`src/rtl/branch_resolve_queue_if.sv`:
```
// Fetch/execute/BHT-update signal bundle for the branch resolve queue.
// The master side (fetch and execute) drives pushes and resolves.
// The slave side (the queue) drives status, redirect and BHT-update outputs.
interface branch_resolve_queue_if #(
  parameter int DEPTH       = 4,
  parameter int table_width = 3,
  parameter int XLEN        = 32
);
  localparam int CW = $clog2(DEPTH + 1);

  // fetch side
  logic                   F_Push;
  logic [XLEN-1:0]        F_PC;
  logic                   F_PredictTaken;
  logic                   F_Full;
  // execute side
  logic                   EX_Resolve;
  logic                   EX_BranchTaken;
  logic [XLEN-1:0]        EX_Target;
  // flush / redirect
  logic                   Mispredict;
  logic [XLEN-1:0]        Redirect_PC;
  // BHT training strobe
  logic [table_width-1:0] JB_PC_Slice;
  logic                   JB_BranchTaken;
  logic                   JB_AttemptBranch;
  // status
  logic [CW-1:0]          Q_Count;
  logic                   Q_Empty;
  logic                   Err_Underflow;

  modport master (
    output F_Push, F_PC, F_PredictTaken,
    output EX_Resolve, EX_BranchTaken, EX_Target,
    input  F_Full, Mispredict, Redirect_PC,
    input  JB_PC_Slice, JB_BranchTaken, JB_AttemptBranch,
    input  Q_Count, Q_Empty, Err_Underflow
  );

  modport slave (
    input  F_Push, F_PC, F_PredictTaken,
    input  EX_Resolve, EX_BranchTaken, EX_Target,
    output F_Full, Mispredict, Redirect_PC,
    output JB_PC_Slice, JB_BranchTaken, JB_AttemptBranch,
    output Q_Count, Q_Empty, Err_Underflow
  );
endinterface

```
`src/rtl/branch_resolve_queue.sv`:
```
// In-order queue of in-flight conditional branches. Fetch pushes PC and
// predicted direction; execute resolves the oldest entry. A wrong
// prediction raises a one-cycle flush with the corrected fetch PC and drops
// every younger (wrong-path) entry. Every valid resolve also produces a
// one-cycle BHT training strobe.
module branch_resolve_queue #(
  parameter int DEPTH       = 4,
  parameter int table_width = 3,
  parameter int XLEN        = 32
) (
  input  logic                      clk,
  input  logic                      rst,
  branch_resolve_queue_if.slave     bus
);
  localparam int CW = $clog2(DEPTH + 1);
  localparam int PW = $clog2(DEPTH);

  // entry storage; contents are meaningless until written, so no reset
  logic [XLEN-1:0] pc_mem   [DEPTH];
  logic            pred_mem [DEPTH];

  logic [PW-1:0]   rd_ptr_reg, rd_ptr_next;
  logic [PW-1:0]   wr_ptr_reg, wr_ptr_next;
  logic [CW-1:0]   count_reg, count_next;

  logic                   mispredict_reg;
  logic [XLEN-1:0]        redirect_reg;
  logic [table_width-1:0] jb_slice_reg;
  logic                   jb_taken_reg;
  logic                   jb_attempt_reg;
  logic                   err_reg;

  logic            full, empty;
  logic            resolve_ok, push_ok, mispred;
  logic [XLEN-1:0] head_pc;
  logic            head_pred;

  assign full  = (count_reg == CW'(DEPTH));
  assign empty = (count_reg == '0);

  assign head_pc   = pc_mem[rd_ptr_reg];
  assign head_pred = pred_mem[rd_ptr_reg];

  // A resolve frees the head slot this cycle, so a push at full still fits;
  // a push coinciding with a mispredict is wrong-path and is dropped.
  assign resolve_ok = bus.EX_Resolve && !empty;
  assign mispred    = resolve_ok && (head_pred != bus.EX_BranchTaken);
  assign push_ok    = bus.F_Push && (!full || resolve_ok) && !mispred;

  // next-state for pointers and occupancy
  always_comb begin
    rd_ptr_next = rd_ptr_reg;
    wr_ptr_next = wr_ptr_reg;
    count_next  = count_reg;
    if (mispred) begin
      // flush: everything behind the head is wrong-path
      rd_ptr_next = wr_ptr_reg;
      count_next  = '0;
    end else begin
      if (resolve_ok) rd_ptr_next = rd_ptr_reg + PW'(1);
      if (push_ok)    wr_ptr_next = wr_ptr_reg + PW'(1);
      if (push_ok && !resolve_ok)      count_next = count_reg + CW'(1);
      else if (!push_ok && resolve_ok) count_next = count_reg - CW'(1);
    end
  end

  // write accepted branches into the slot at the write pointer
  always_ff @(posedge clk) begin
    if (push_ok) begin
      pc_mem[wr_ptr_reg]   <= bus.F_PC;
      pred_mem[wr_ptr_reg] <= bus.F_PredictTaken;
    end
  end

  // queue bookkeeping and registered resolve outputs
  always_ff @(posedge clk or posedge rst) begin
    if (rst) begin
      rd_ptr_reg     <= '0;
      wr_ptr_reg     <= '0;
      count_reg      <= '0;
      mispredict_reg <= 1'b0;
      redirect_reg   <= '0;
      jb_slice_reg   <= '0;
      jb_taken_reg   <= 1'b0;
      jb_attempt_reg <= 1'b0;
      err_reg        <= 1'b0;
    end else begin
      rd_ptr_reg     <= rd_ptr_next;
      wr_ptr_reg     <= wr_ptr_next;
      count_reg      <= count_next;
      mispredict_reg <= mispred;
      jb_attempt_reg <= resolve_ok;
      jb_taken_reg   <= resolve_ok && bus.EX_BranchTaken;
      jb_slice_reg   <= resolve_ok ? head_pc[table_width+1:2] : '0;
      if (mispred)
        redirect_reg <= bus.EX_BranchTaken ? bus.EX_Target : head_pc + XLEN'(4);
      if (bus.EX_Resolve && empty)
        err_reg <= 1'b1;
    end
  end

  assign bus.F_Full           = full;
  assign bus.Q_Empty          = empty;
  assign bus.Q_Count          = count_reg;
  assign bus.Mispredict       = mispredict_reg;
  assign bus.Redirect_PC      = redirect_reg;
  assign bus.JB_PC_Slice      = jb_slice_reg;
  assign bus.JB_BranchTaken   = jb_taken_reg;
  assign bus.JB_AttemptBranch = jb_attempt_reg;
  assign bus.Err_Underflow    = err_reg;
endmodule

```
`src/flat_wrapper.sv`:
```
// flat-port wrapper written by rule: the top's interface ports become plain ports
module branch_resolve_queue_flat 
#(
  parameter int DEPTH       = 4,
  parameter int table_width = 3,
  parameter int XLEN        = 32
)
  (clk, rst, bus_F_Push, bus_F_PC, bus_F_PredictTaken, bus_EX_Resolve, bus_EX_BranchTaken, bus_EX_Target, bus_F_Full, bus_Mispredict, bus_Redirect_PC, bus_JB_PC_Slice, bus_JB_BranchTaken, bus_JB_AttemptBranch, bus_Q_Count, bus_Q_Empty, bus_Err_Underflow);
  branch_resolve_queue_if #(.DEPTH(DEPTH), .table_width(table_width), .XLEN(XLEN)) bus_i ();
  input  logic clk;
  input  logic rst;
  input wire logic [$bits(bus_i.F_Push)-1:0] bus_F_Push;
  input wire logic [$bits(bus_i.F_PC)-1:0] bus_F_PC;
  input wire logic [$bits(bus_i.F_PredictTaken)-1:0] bus_F_PredictTaken;
  input wire logic [$bits(bus_i.EX_Resolve)-1:0] bus_EX_Resolve;
  input wire logic [$bits(bus_i.EX_BranchTaken)-1:0] bus_EX_BranchTaken;
  input wire logic [$bits(bus_i.EX_Target)-1:0] bus_EX_Target;
  output wire logic [$bits(bus_i.F_Full)-1:0] bus_F_Full;
  output wire logic [$bits(bus_i.Mispredict)-1:0] bus_Mispredict;
  output wire logic [$bits(bus_i.Redirect_PC)-1:0] bus_Redirect_PC;
  output wire logic [$bits(bus_i.JB_PC_Slice)-1:0] bus_JB_PC_Slice;
  output wire logic [$bits(bus_i.JB_BranchTaken)-1:0] bus_JB_BranchTaken;
  output wire logic [$bits(bus_i.JB_AttemptBranch)-1:0] bus_JB_AttemptBranch;
  output wire logic [$bits(bus_i.Q_Count)-1:0] bus_Q_Count;
  output wire logic [$bits(bus_i.Q_Empty)-1:0] bus_Q_Empty;
  output wire logic [$bits(bus_i.Err_Underflow)-1:0] bus_Err_Underflow;
  assign bus_i.F_Push = bus_F_Push;
  assign bus_i.F_PC = bus_F_PC;
  assign bus_i.F_PredictTaken = bus_F_PredictTaken;
  assign bus_i.EX_Resolve = bus_EX_Resolve;
  assign bus_i.EX_BranchTaken = bus_EX_BranchTaken;
  assign bus_i.EX_Target = bus_EX_Target;
  assign bus_F_Full = bus_i.F_Full;
  assign bus_Mispredict = bus_i.Mispredict;
  assign bus_Redirect_PC = bus_i.Redirect_PC;
  assign bus_JB_PC_Slice = bus_i.JB_PC_Slice;
  assign bus_JB_BranchTaken = bus_i.JB_BranchTaken;
  assign bus_JB_AttemptBranch = bus_i.JB_AttemptBranch;
  assign bus_Q_Count = bus_i.Q_Count;
  assign bus_Q_Empty = bus_i.Q_Empty;
  assign bus_Err_Underflow = bus_i.Err_Underflow;
  branch_resolve_queue #(.DEPTH(DEPTH), .table_width(table_width), .XLEN(XLEN)) u_core (.clk(clk), .rst(rst), .bus(bus_i));
endmodule
```
`config.mk`:
```
export PLATFORM = asap7
export DESIGN_NAME = branch_resolve_queue_flat
export DESIGN_NICKNAME = d
export VERILOG_FILES = /design/src/rtl/branch_resolve_queue_if.sv /design/src/rtl/branch_resolve_queue.sv /design/src/flat_wrapper.sv
export SDC_FILE = /design/constraint.sdc
export NUM_CORES = 1
export LEC_CHECK = 0
export BUFFER_PORTS_ARGS = -buffer_cell BUFx4_ASAP7_75t_R
export CELL_PAD_IN_SITES_DETAIL_PLACEMENT = 1
export CELL_PAD_IN_SITES_GLOBAL_PLACEMENT = 1
export CORE_ASPECT_RATIO = 1.1
export CORE_MARGIN = 1.5
export CORE_UTILIZATION = 40
export CORNER = TC
export DETAILED_ROUTE_END_ITERATION = 16
export PLACE_DENSITY = 0.76
export REMOVE_ABC_BUFFERS = 1
export SLEW_MARGIN = 10
export SYNTH_ARGS = -nofsm -noshare
export SYNTH_HDL_FRONTEND = slang
export SYNTH_SLANG_ARGS = --single-unit
export TNS_END_PERCENT = 50
```
`constraint.sdc`:
```
# times in ps, capacitances in fF
create_clock -name clk -period 1133 [get_ports clk]
set_input_delay 56.65 -clock clk [delete_from_list [all_inputs] [get_ports clk]]
set_output_delay 56.65 -clock clk [all_outputs]
set_load 0.5 [all_outputs]
```
==> results of run 1 <==
[power groups by stage]
stage               Combinational (mW)  Sequential [mW]  Clock [mW]
floorplan                        0.458            0.434           0
global placement                 0.554            0.422           0
detailed placement               0.561            0.423           0
CTS                              0.565            0.417       0.167
global route                     0.592            0.422       0.172
finish                           0.561            0.416       0.165
[synth_stat cells (4+ instances only)]
master | n | area share
OAI21x1 | 10 | 0.0088
OR4x1 | 5 | 0.0038
XNOR2x2 | 10 | 0.012
DFFHQNx1 | 132 | 0.29
OR2x2 | 14 | 0.0092
AOI22x1 | 8 | 0.0088
BUFx4f | 4 | 0.0035
AND3x1 | 23 | 0.015
BUFx2 | 41 | 0.022
DFFASRHQNx1 | 46 | 0.13
AO21x1 | 134 | 0.088
OA211x2 | 52 | 0.046
AO221x1 | 4 | 0.0044
BUFx3 | 15 | 0.0098
NAND2x1 | 96 | 0.063
AND2x2 | 36 | 0.024
BUFx6f | 5 | 0.0055
INVx1 | 87 | 0.029
AND4x1 | 7 | 0.0054
AOI21x1 | 13 | 0.011
AO211x2 | 24 | 0.042
XOR2x2 | 4 | 0.0048
OR3x1 | 23 | 0.015
NOR2x1 | 109 | 0.072
OA21x2 | 49 | 0.038
[cell families (layout without fill, tap and decap cells)]
logic type	after synthesis	in the layout
simple gates	328	328
other cells	1	46
flops	178	178
compound gates	305	305
xor+xnor	16	16
buf+inv	158	284
[metrics by stage]
stage               power [mW]  hold slack (ps)   util  worst slack [ps]
global route              1.19            0.265  0.469               528
finish                    1.14             5.49  0.469               538
global placement         0.976             57.1  0.443               572
CTS                       1.15            0.152  0.467               561
detailed placement       0.984             57.5  0.443               564
floorplan                0.891             55.2      -               156
[how the worst max path moves through the flow]
| stage | startpoint | to | slack (ps) | cells after the start |
|---|---|---|---|---|
| detailed placement | u_core.rd_ptr_reg[1] | u_core.pc_mem[3][14] | 564 | 8 |
| global route | u_core.rd_ptr_reg[1] | u_core.pc_mem[3][14] | 528 | 8 |
| CTS | u_core.rd_ptr_reg[1] | u_core.pc_mem[3][14] | 561 | 8 |
| floorplan | u_core.rd_ptr_reg[0] | u_core.pc_mem[3][0] | 156 | 6 |
| finish | u_core.rd_ptr_reg[1] | u_core.pc_mem[3][14] | 538 | 8 |
| global placement | u_core.rd_ptr_reg[1] | u_core.pc_mem[3][26] | 572 | 8 |
[cells in the final DEF (no fill, tap or decap), types with 5 or more instances in the layout]
| master | instances |
|---|---|
| AND2x2 | 36 |
| AND3x1 | 23 |
| AND4x1 | 7 |
| AO211x2 | 24 |
| AO21x1 | 134 |
| AOI21x1 | 13 |
| AOI22x1 | 8 |
| BUFx10 | 19 |
| BUFx2 | 38 |
| BUFx3 | 13 |
| BUFx4 | 114 |
| DFFASRHQNx1 | 46 |
| DFFHQNx1 | 132 |
| INVx1 | 86 |
| NAND2x1 | 96 |
| NOR2x1 | 109 |
| OA211x2 | 52 |
| OA21x2 | 49 |
| OAI21x1 | 10 |
| OR2x2 | 14 |
| OR3x1 | 23 |
| OR4x1 | 5 |
| TIEHIx1 | 46 |
| XNOR2x2 | 10 |
[cell type report]
| class | instances | area, µm² |
|---|---|---|
| fill | 2104 | 174 |
| multi-input combinational | 649 | 67.0 |
| sequential | 178 | 55.9 |
| timing repair buffer | 162 | 15.3 |
| clock buffer | 25 | 4.91 |
| tap | 140 | 4.08 |
| inverter | 90 | 4.05 |
| tie | 46 | 2.01 |
| clock inverter | 7 | 0.904 |
[routing by layer]
| layer | vias to the layer above | GRT usage | part of all wire |
|---|---|---|---|
| M4 | 76 | 0.0187 | 0.054 |
| M2 | 5100 | 0.178 | 0.43 |
| M3 | 336 | 0.156 | 0.49 |
| M7 | - | 0 | 0 |
| M5 | 0 | 0.0217 | 0.032 |
| M1 | 3590 | - | - |
| M6 | 0 | 0 | 0 |
==> metrics.yaml, run 1 <==
synth.ff_latch_count: 178
endpoint_kind: "flip-flop"
slowest_delay_ps: 75
cts_resized: 0
cts_tree: "done"
grt_setup_unrepaired: "false"
grt_pass1_vias: 8761
grt_max_degree: 59
drt-m2-wl_um: 1220
p_int_mw: 0.741
area_growth_pct: 15.7
core_um2: 329
whs_path_depth: 2
p_switching_mw: 0.402
h-tree-depth: 4
yosysUniqueCellTypes: 45
p_comb_frac: 0.491
worstHoldStart: "bus_F_PC[27]"
power_frac_seq: 0.364
maxCapViolCount: 0
status: "completed"
avgSynthCellArea_um2: 0.135
reg2regPathDepth: 8
crit_required_ps: 1204
async_flop_share: 0.258
drt_pre_antenna_iters: 3
critPathKind: "flip-flop to flip-flop"
mappedNetlistArea_um2: 133
io_buffers: 113
fin_crit_ps: 595
insertedDiodeCount: 0
swShare: 0.352
wl_um: 2850
skew_ps: 7.29
synth_compound_area_frac: 0.259
synth_xor_area_frac: 0.0195
p_leak_nw: 118
vias: 9102
whs_endpoint: "u_core.pc_mem[2][27]"
r2r-end: "u_core.pc_mem[3][14]"
worstPathArrival_ps: 667
die-area_um2: 452
cts.clk_slew.worst_paths_ps: 18
synthCells: 986
synth_warnings: 1
holdBufCountCts: 25
worst_pin_slew_ps: 261
synth_ff_type: "DFFHQNx1"
layout.nets: 1214
dp_hpwl_um: 1940
crit_slowest_cell: "OA211x2"
placed_cells: 1229
critPathTopFamily: "buffers and inverters"
tns_ps: 0
clockRootBuffer: "BUFx4"
drc: 0
cp_max_fo: 58
p_clk_frac: 0.144
worstSkewPairLatency_ps: 88
setup_viol: 0
drtIter0Drc: 183
maxSlewViolCount: 0
largest_reg_flops: 128
ctsLongestPathBuffers: 2
gp_congestion: 0.540
rows: 70
io_pins: 114
finish.instance_area_um2: 154
power_density_mw_per_mm2: 7410
relSlewSlack: 0.185
synth_fa_ha_area_frac: 0
critPathLaunchType: "flip-flop"
synth_comb_area_leader: "compound AO/OA/AOI/OAI gates"
r2r_setup_slack_ps: 538
ys_seq_area_frac: 0.420
hp-class: "input port to flip-flop"
peakVddDrop_v: 0.00204
ant_nets: 0
cts_made_buffers: 17
clock_sinks: 178
viasPerCell: 7.02
die_w_um: 20.4
die_h_um: 22.1
grt_first_pass_wirelength_um: 4480
post_layout_nonfiller_instances: 1297
finalHoldViolations: 0
worstPathCellList: "INVx2 > OA211x2 > OA21x2 > OR3x2 > INVx2 > OR4x1 > BUFx3 > OA21x2"
wl_per_cell_um: 2.20
finalCritPeriodShare: 0.525
cp_num_buf_inv: 3
r2r-start: "u_core.rd_ptr_reg[1]"
largest_register: "u_core.pc_mem"
fmax_ghz: 1.68
postCtsSetupBuffers: 0
placed_area_um2: 146
initial_utilization: 0.406
layout-drive-gt1-share: 0.343
wl_m4_um: 153
m3_length_um: 1390
synth_simple_gate_area_frac: 0.224
grt_use_total: 0.0770
grt.overflow.total: 0
(Power assumes the default switching activity.)
==> run 2, diff against run 1 <==
- ABC_AREA: unset -> 1
- clock period: 1133 -> 566 ps (I/O delays scaled with it)
==> run 2 against run 1 <==
- sequential share of layout area is 5.3 points lower
- combinational power grew to 2.8 times the previous value
- critical path depth increased by 2
- sequential cell count is the same
- core utilization rose by 1.0 points
- clock power increased by 120%
- largest power group unchanged
==> metrics.yaml, run 2 <==
status: "completed"  # unchanged
placed_area_um2: 164  # was 146 µm²
multi_input_area_um2: 83.4  # was 67.0 µm²
nFillCells: 2491  # was 2,104
largest_reg_flops: 128  # unchanged
holdBufCountCts: 127  # was 25
worstPathCellList: "BUFx10 > AO21x1 > AO21x1 > NAND2x1 > AND2x2 > OAI21x1 > OR2x2 > BUFx10 > NAND2x1 > OA21x2"  # was INVx2 > OA211x2 > OA21x2 > OR3x2 > INVx2 > OR4x1 > BUFx3 > OA21x2
critPathTopFamily: "simple AND/OR/NAND/NOR gates"  # was buffers and inverters
placed_cells: 1417  # was 1,229
area_growth_pct: 18.3  # was 15.7%
die_h_um: 23.5  # was 22.1 µm
finish.instance_area_um2: 180  # was 154 µm²
ys_seq_area_frac: 0.367  # was 0.420
maxSlewViolCount: 0  # unchanged
reg2regPathDepth: 10  # was 8
rows: 75  # was 70
drt_pre_antenna_iters: 3  # unchanged
cts_made_buffers: 17  # unchanged
skew_ps: 5.89  # was 7.29 ps
crit_slowest_cell: "DFFASRHQNx1"  # was OA211x2
whs_ps: 4.10  # was 5.49 ps
cts_resized: 0  # unchanged
critPathLaunchType: "flip-flop"  # unchanged
drtIter0Drc: 144  # was 183
grt_first_pass_wirelength_um: 5750  # was 4480 µm
ctsLongestPathBuffers: 2  # unchanged
total_power_mw: 2.77  # was 1.14 mW
cts_tree: "done"  # unchanged
yosysTopAreaCell: "DFFHQNx1"  # unchanged
dp_hpwl_um: 2430  # was 1940 µm
yosysTopAreaCellShare: 0.253  # was 0.289
cts.clk_slew.worst_paths_ps: 20  # was 18 ps
final_cell_mix: "OAI21x1 (199), NOR2x1 (191), BUFx2 (142), DFFHQNx1 (132), AO21x1 (130)"  # was AO21x1 (134), DFFHQNx1 (132), BUFx4 (114), NOR2x1 (109), NAND2x1 (96)
worst_pin_slew_ps: 227  # was 261 ps
endpoint_kind: "flip-flop"  # unchanged
grt_pass1_vias: 10500  # was 8,761
synth.most_common_cell: "OAI21x1"  # was AO21x1
async_flop_share: 0.258  # unchanged
gp_congestion: 0.586  # was 0.540
layout.nets: 1498  # was 1,214
die-area_um2: 507  # was 452 µm²
r2r_setup_slack_ps: 81  # was 538 ps
ff_latch_area_um2: 55.9  # unchanged
grt_use_total: 0.0884  # was 0.0770
wl_per_cell_um: 2.32  # was 2.20 µm
crit_required_ps: 639  # was 1204 ps
io_buffers: 113  # unchanged
whs_path_depth: 5  # was 2
core_um2: 376  # was 329 µm²
post_layout_nonfiller_instances: 1591  # was 1,297
wl_um: 3690  # was 2850 µm
synth_ff_type: "DFFHQNx1"  # unchanged
synth_warnings: 1  # unchanged
vias: 11100  # was 9,102
clock_sinks: 178  # unchanged
power_density_mw_per_mm2: 15400  # was 7410 mW/mm²
grt_setup_unrepaired: "false"  # unchanged
avgSynthCellArea_um2: 0.131  # was 0.135 µm²
finalHoldViolations: 0  # unchanged
relSlewSlack: 0.289  # was 0.185
clockRootBuffer: "BUFx4"  # unchanged
insertedDiodeCount: 0  # unchanged
die_w_um: 21.6  # was 20.4 µm
slowest_delay_ps: 85  # was 75 ps
fin_crit_ps: 485  # was 595 ps
layout-drive-gt1-share: 0.275  # was 0.343
whs_endpoint: "u_core.bus.Redirect_PC[26]"  # was u_core.pc_mem[2][27]
final_common_cell: "OAI21x1"  # was AO21x1
synth.ff_latch_count: 178  # unchanged
worstHoldStart: "bus_EX_Target[26]"  # was bus_F_PC[27]
finalCritPeriodShare: 0.857  # was 0.525
drc: 0  # unchanged
grt.overflow.total: 0  # unchanged
mappedNetlistArea_um2: 152  # was 133 µm²
viasPerCell: 6.95  # was 7.02
postCtsSetupBuffers: 0  # unchanged
synthCells: 1166  # was 986
hp-class: "input port to flip-flop"  # unchanged
grt_max_degree: 67  # was 59
largest_register: "u_core.pc_mem"  # unchanged
r2r-start: "u_core.rd_ptr_reg[1]"  # unchanged
io_pins: 114  # unchanged
initial_utilization: 0.405  # was 0.406
worstSkewPairLatency_ps: 89  # was 88 ps
r2r-end: "u_core.pc_mem[0][19]"  # was u_core.pc_mem[3][14]
fmax_ghz: 2.06  # was 1.68 GHz
maxCapViolCount: 0  # unchanged
h-tree-depth: 4  # unchanged
cp_num_buf_inv: 2  # was 3
ant_nets: 0  # unchanged
yosys-top-cells-area: "DFFHQNx1 (25%), OAI21x1 (15%), DFFASRHQNx1 (11%)"  # was DFFHQNx1 (29%), DFFASRHQNx1 (13%), AO21x1 (8.8%)
worstPathArrival_ps: 558  # was 667 ps
p_leak_nw: 134  # was 118 nW
peakVddDrop_v: 0.00725  # was 0.00204 V
setup_viol: 0  # unchanged
critPathKind: "flip-flop to flip-flop"  # unchanged
cp_max_fo: 66  # was 58
yosysUniqueCellTypes: 34  # was 45
synth_common_cells: "OAI21x1 (199), NOR2x1 (191), DFFHQNx1 (132)"  # was AO21x1 (134), DFFHQNx1 (132), NOR2x1 (109)
-- run 2: cell types whose count changed in the layout (fill, tap and decap cells not counted), sizes merged, moves of 25 or more --
cell	before	now
NOR2	109	202
OAI22	0	28
NAND2	96	128
OAI21	10	199
AOI21	13	38
OA211	52	0
AND2	36	9
BUF	187	297
-- run 2: cell families after synthesis --
group | count (synthesis) | share of synthesized area
compound gates | 443 | 0.319
simple gates | 365 | 0.222
flops | 178 | 0.367
buf+inv | 173 | 0.0857
xor+xnor | 6 | 0.00641
other cells | 1 | 0.000287
-- run 2: final cells by class --
type / count / share of cell area
repair buffers: 271 / 0.131
clock inverters: 6 / 0.00307
clock buffers: 26 / 0.0318
well taps: 150 / 0.0243
tie cells: 46 / 0.0112
flip-flops and latches: 178 / 0.310
multi-input cells: 814 / 0.462
inverters: 100 / 0.0256
-- run 2: per-stage QoR --
| step | setup slack (ps) | TNS, ps | utilization |
|---|---|---|---|
| after floorplan | -524 | -58235 | - |
| after global placement | 122 | 0 | 0.435 |
| after detailed placement | 119 | 0 | 0.435 |
| after CTS | 112 | 0 | 0.476 |
| after global routing | 77.5 | 0 | 0.479 |
| final | 81.1 | 0 | 0.479 |
-- run 2: where the power goes --
group	total [mW]	leakage [nW]	switching, mW	internal [mW]
clock	0.366	9.35	0.148	0.218
combinational	1.58	86.3	0.967	0.613
sequential	0.824	38.3	0.124	0.700
total	2.77	134	1.24	1.53
-- run 2: tightest hold or removal path, cell delays in order --
cell and delay, ps:
BUFx2 16, BUFx4 24, BUFx2 19, OAI21x1 12, OAI21x1 9
-- run 2: worst max-delay path by stage --
stage,from,to,slack (ps),cells past startpoint
after floorplan,u_core.rd_ptr_reg[1],u_core.rd_ptr_reg[1],-524,9
after global placement,u_core.rd_ptr_reg[1],u_core.pc_mem[3][5],122,10
after detailed placement,u_core.rd_ptr_reg[1],u_core.pc_mem[3][7],119,10
after CTS,u_core.rd_ptr_reg[1],u_core.pred_mem[3],112,10
after global routing,u_core.rd_ptr_reg[1],u_core.pc_mem[0][19],77,10
final,u_core.rd_ptr_reg[1],u_core.pc_mem[0][19],81,10
-- run 2: layer usage --
layer / part of all wire / wire (µm) / up-vias / track usage
M1: - / - / 4310 / -
M3: 0.50 / 1830 / 419 / 0.177
M4: 0.062 / 229 / 63 / 0.0182
M5: 0.021 / 77 / 0 / 0.0185
M7: 0 / 0 / - / 0
M2: 0.42 / 1550 / 6272 / 0.217
M6: 0 / 0 / 0 / 0
==> run 3, diff against run 2 <==
- CTS_BUF_LIST: unset -> BUFx4_ASAP7_75t_R
==> run 3 against run 2 <==
- global-route usage hardly changed
- sequential cell count stayed put
- clock skew is 0.61 ps higher
- largest power group unchanged
- die area stayed put
- register-to-register slack better by 3 ps
==> metrics.yaml, run 3 (synthesized netlist as in run 2, its figures left out) <==
skew_ps: 6.50  # was 5.89 ps
power_density_mw_per_mm2: 14800  # was 15,400 mW/mm²
clockRootBuffer: "BUFx4"  # unchanged
crit_slowest_cell: "DFFASRHQNx1"  # unchanged
finalHoldViolations: 0  # unchanged
die_h_um: 23.5  # unchanged
die-area_um2: 507  # unchanged
ant_nets: 0  # unchanged
crit_required_ps: 633  # was 639 ps
hp-class: "input port to flip-flop"  # unchanged
worstPathArrival_ps: 549  # was 558 ps
drt-m2-wl_um: 1530  # was 1550 µm
crit_start: "u_core.rd_ptr_reg[1]"  # unchanged
core_um2: 376  # unchanged
path_depth: 10  # unchanged
total_power_mw: 2.60  # was 2.77 mW
nFillCells: 2504  # was 2,491
slowest_delay_ps: 88  # was 85 ps
grt_setup_unrepaired: "false"  # unchanged
r2r-end: "u_core.pc_mem[0][17]"  # was u_core.pc_mem[0][19]
cts.clk_slew.worst_paths_ps: 30  # was 20 ps
placed_cells: 1417  # unchanged
final_cell_mix: "OAI21x1 (199), NOR2x1 (191), DFFHQNx1 (132), AO21x1 (130), BUFx4 (130)"  # was OAI21x1 (199), NOR2x1 (191), BUFx2 (142), DFFHQNx1 (132), AO21x1 (130)
worstSkewPairLatency_ps: 82  # was 89 ps
worst_pin_slew_ps: 228  # was 227 ps
h-tree-depth: 4  # unchanged
finish.instance_area_um2: 176  # was 180 µm²
worstPathCellList: "BUFx10 > AO21x1 > AO21x1 > NAND2x1 > AND2x2 > OAI21x1 > OR2x2 > BUFx10 > NAND2x1 > OA21x2"  # unchanged
rows: 75  # unchanged
crit_path_end: "u_core.pc_mem[0][17]"  # was u_core.pc_mem[0][19]
io_pins: 114  # unchanged
grt_first_pass_wirelength_um: 5720  # was 5750 µm
whs_ps: 4.15  # was 4.10 ps
wl_um: 3620  # was 3690 µm
io_buffers: 113  # unchanged
fin_crit_ps: 482  # was 485 ps
cts_resized: 0  # unchanged
r2r-start: "u_core.rd_ptr_reg[1]"  # unchanged
multi_input_area_um2: 83.4  # unchanged
cp_max_fo: 66  # unchanged
wl_m4_um: 241  # was 229 µm
maxCapViolCount: 0  # unchanged
wl_per_cell_um: 2.29  # was 2.32 µm
insertedDiodeCount: 0  # unchanged
clock_sinks: 178  # unchanged
grt.overflow.total: 0  # unchanged
largest_reg_flops: 128  # unchanged
ctsLongestPathBuffers: 2  # unchanged
area_growth_pct: 15.4  # was 18.3%
gp_congestion: 0.586  # unchanged
viasPerCell: 6.96  # was 6.95
vias: 11000  # was 11.1k
peakVddDrop_v: 0.00611  # was 0.00725 V
cp_num_buf_inv: 2  # unchanged
status: "completed"  # unchanged
fin_util: 0.468  # was 0.479
m3_length_um: 1770  # was 1830 µm
grt_pass1_vias: 10500  # about the same
drtIter0Drc: 161  # was 144
ff_latch_area_um2: 55.9  # unchanged
final_common_cell: "OAI21x1"  # unchanged
fmax_ghz: 2.07  # was 2.06 GHz
die_w_um: 21.6  # unchanged
drt_pre_antenna_iters: 4  # was 3
critPathTopFamily: "compound AO/OA/AOI/OAI gates"  # was simple AND/OR/NAND/NOR gates
endpoint_kind: "flip-flop"  # unchanged
p_leak_nw: 127  # was 134 nW
layout-drive-gt1-share: 0.268  # was 0.275
post_layout_nonfiller_instances: 1578  # was 1,591
grt_use_total: 0.0880  # was 0.0884
maxSlewViolCount: 0  # unchanged
cts_tree: "done"  # unchanged
largest_register: "u_core.pc_mem"  # unchanged
grt_max_degree: 67  # unchanged
finalCritPeriodShare: 0.852  # was 0.857
layout.nets: 1485  # was 1,498
placed_area_um2: 164  # unchanged
drc: 0  # unchanged
relSlewSlack: 0.288  # was 0.289
initial_utilization: 0.405  # unchanged
reg2regPathDepth: 10  # unchanged
r2r_setup_slack_ps: 84  # was 81 ps
dp_hpwl_um: 2430  # unchanged
critPathLaunchType: "flip-flop"  # unchanged
setup_viol: 0  # unchanged
cts_made_buffers: 17  # unchanged
critPathKind: "flip-flop to flip-flop"  # unchanged
run 3: power breakdown:
part           switching, mW  internal (mW)
Sequential             0.123          0.696
Clock                  0.138         0.0647
Combinational          0.963          0.612
Total                   1.22           1.37
run 3: worst reg2reg max path, stage delays in order (launching register included):
cell	delay [ps]
DFFASRHQNx1	88
BUFx10	47
AO21x1	46
AO21x1	24
NAND2x1	17
AND2x2	27
OAI21x1	29
OR2x2	36
BUFx10	28
NAND2x1	101
OA21x2	27
run 3: worst min path at each step:
stage                               from                         end  slack (ps)  depth (start not counted)
2_1_floorplan         bus_EX_BranchTaken  u_core.bus.Redirect_PC[19]          33                          2
3_3_place_gp   u_core.bus.Redirect_PC[8]   u_core.bus.Redirect_PC[8]          58                          1
3_5_place_dp   u_core.bus.Redirect_PC[8]   u_core.bus.Redirect_PC[8]          58                          1
4_1_cts                 bus_EX_Target[2]   u_core.bus.Redirect_PC[2]           2                          4
5_1_grt                bus_EX_Target[19]  u_core.bus.Redirect_PC[19]        0.09                          5
6_report                bus_EX_Target[3]   u_core.bus.Redirect_PC[3]           4                          5
run 3: timing repair:
action | CTS | global route
endpoints found under the hold margin | 168 | 3
setup buffers | 0 | 0
hold buffers | 126 | 3
run 3: cell type report:
class                           count  area share
Clock buffer                       17     0.00986
Clock inverter                     15     0.00663
Inverter                          100      0.0263
Multi-Input combinational cell    814       0.474
Sequential cell                   178       0.318
Tap cell                          150      0.0249
Tie cell                           46      0.0114
Timing Repair Buffer              258       0.129
run 3: per-stage QoR:
| stage | worst slack, ps | TNS [ps] |
|---|---|---|
| finish | 84.0 | 0 |
| global route | 79.5 | 0 |
| global placement | 122 | 0 |
| floorplan | -524 | -58235 |
| detailed placement | 119 | 0 |
| CTS | 112 | 0 |
run 3: per-layer routing:
layer  vias up  part of all wire  global-route usage
M6           0                 0                   0
M2        6213              0.42               0.218
M1        4284                 -                   -
M5           0             0.023              0.0194
M3         416              0.49               0.174
M7           -                 0                   0
M4          65             0.067              0.0177
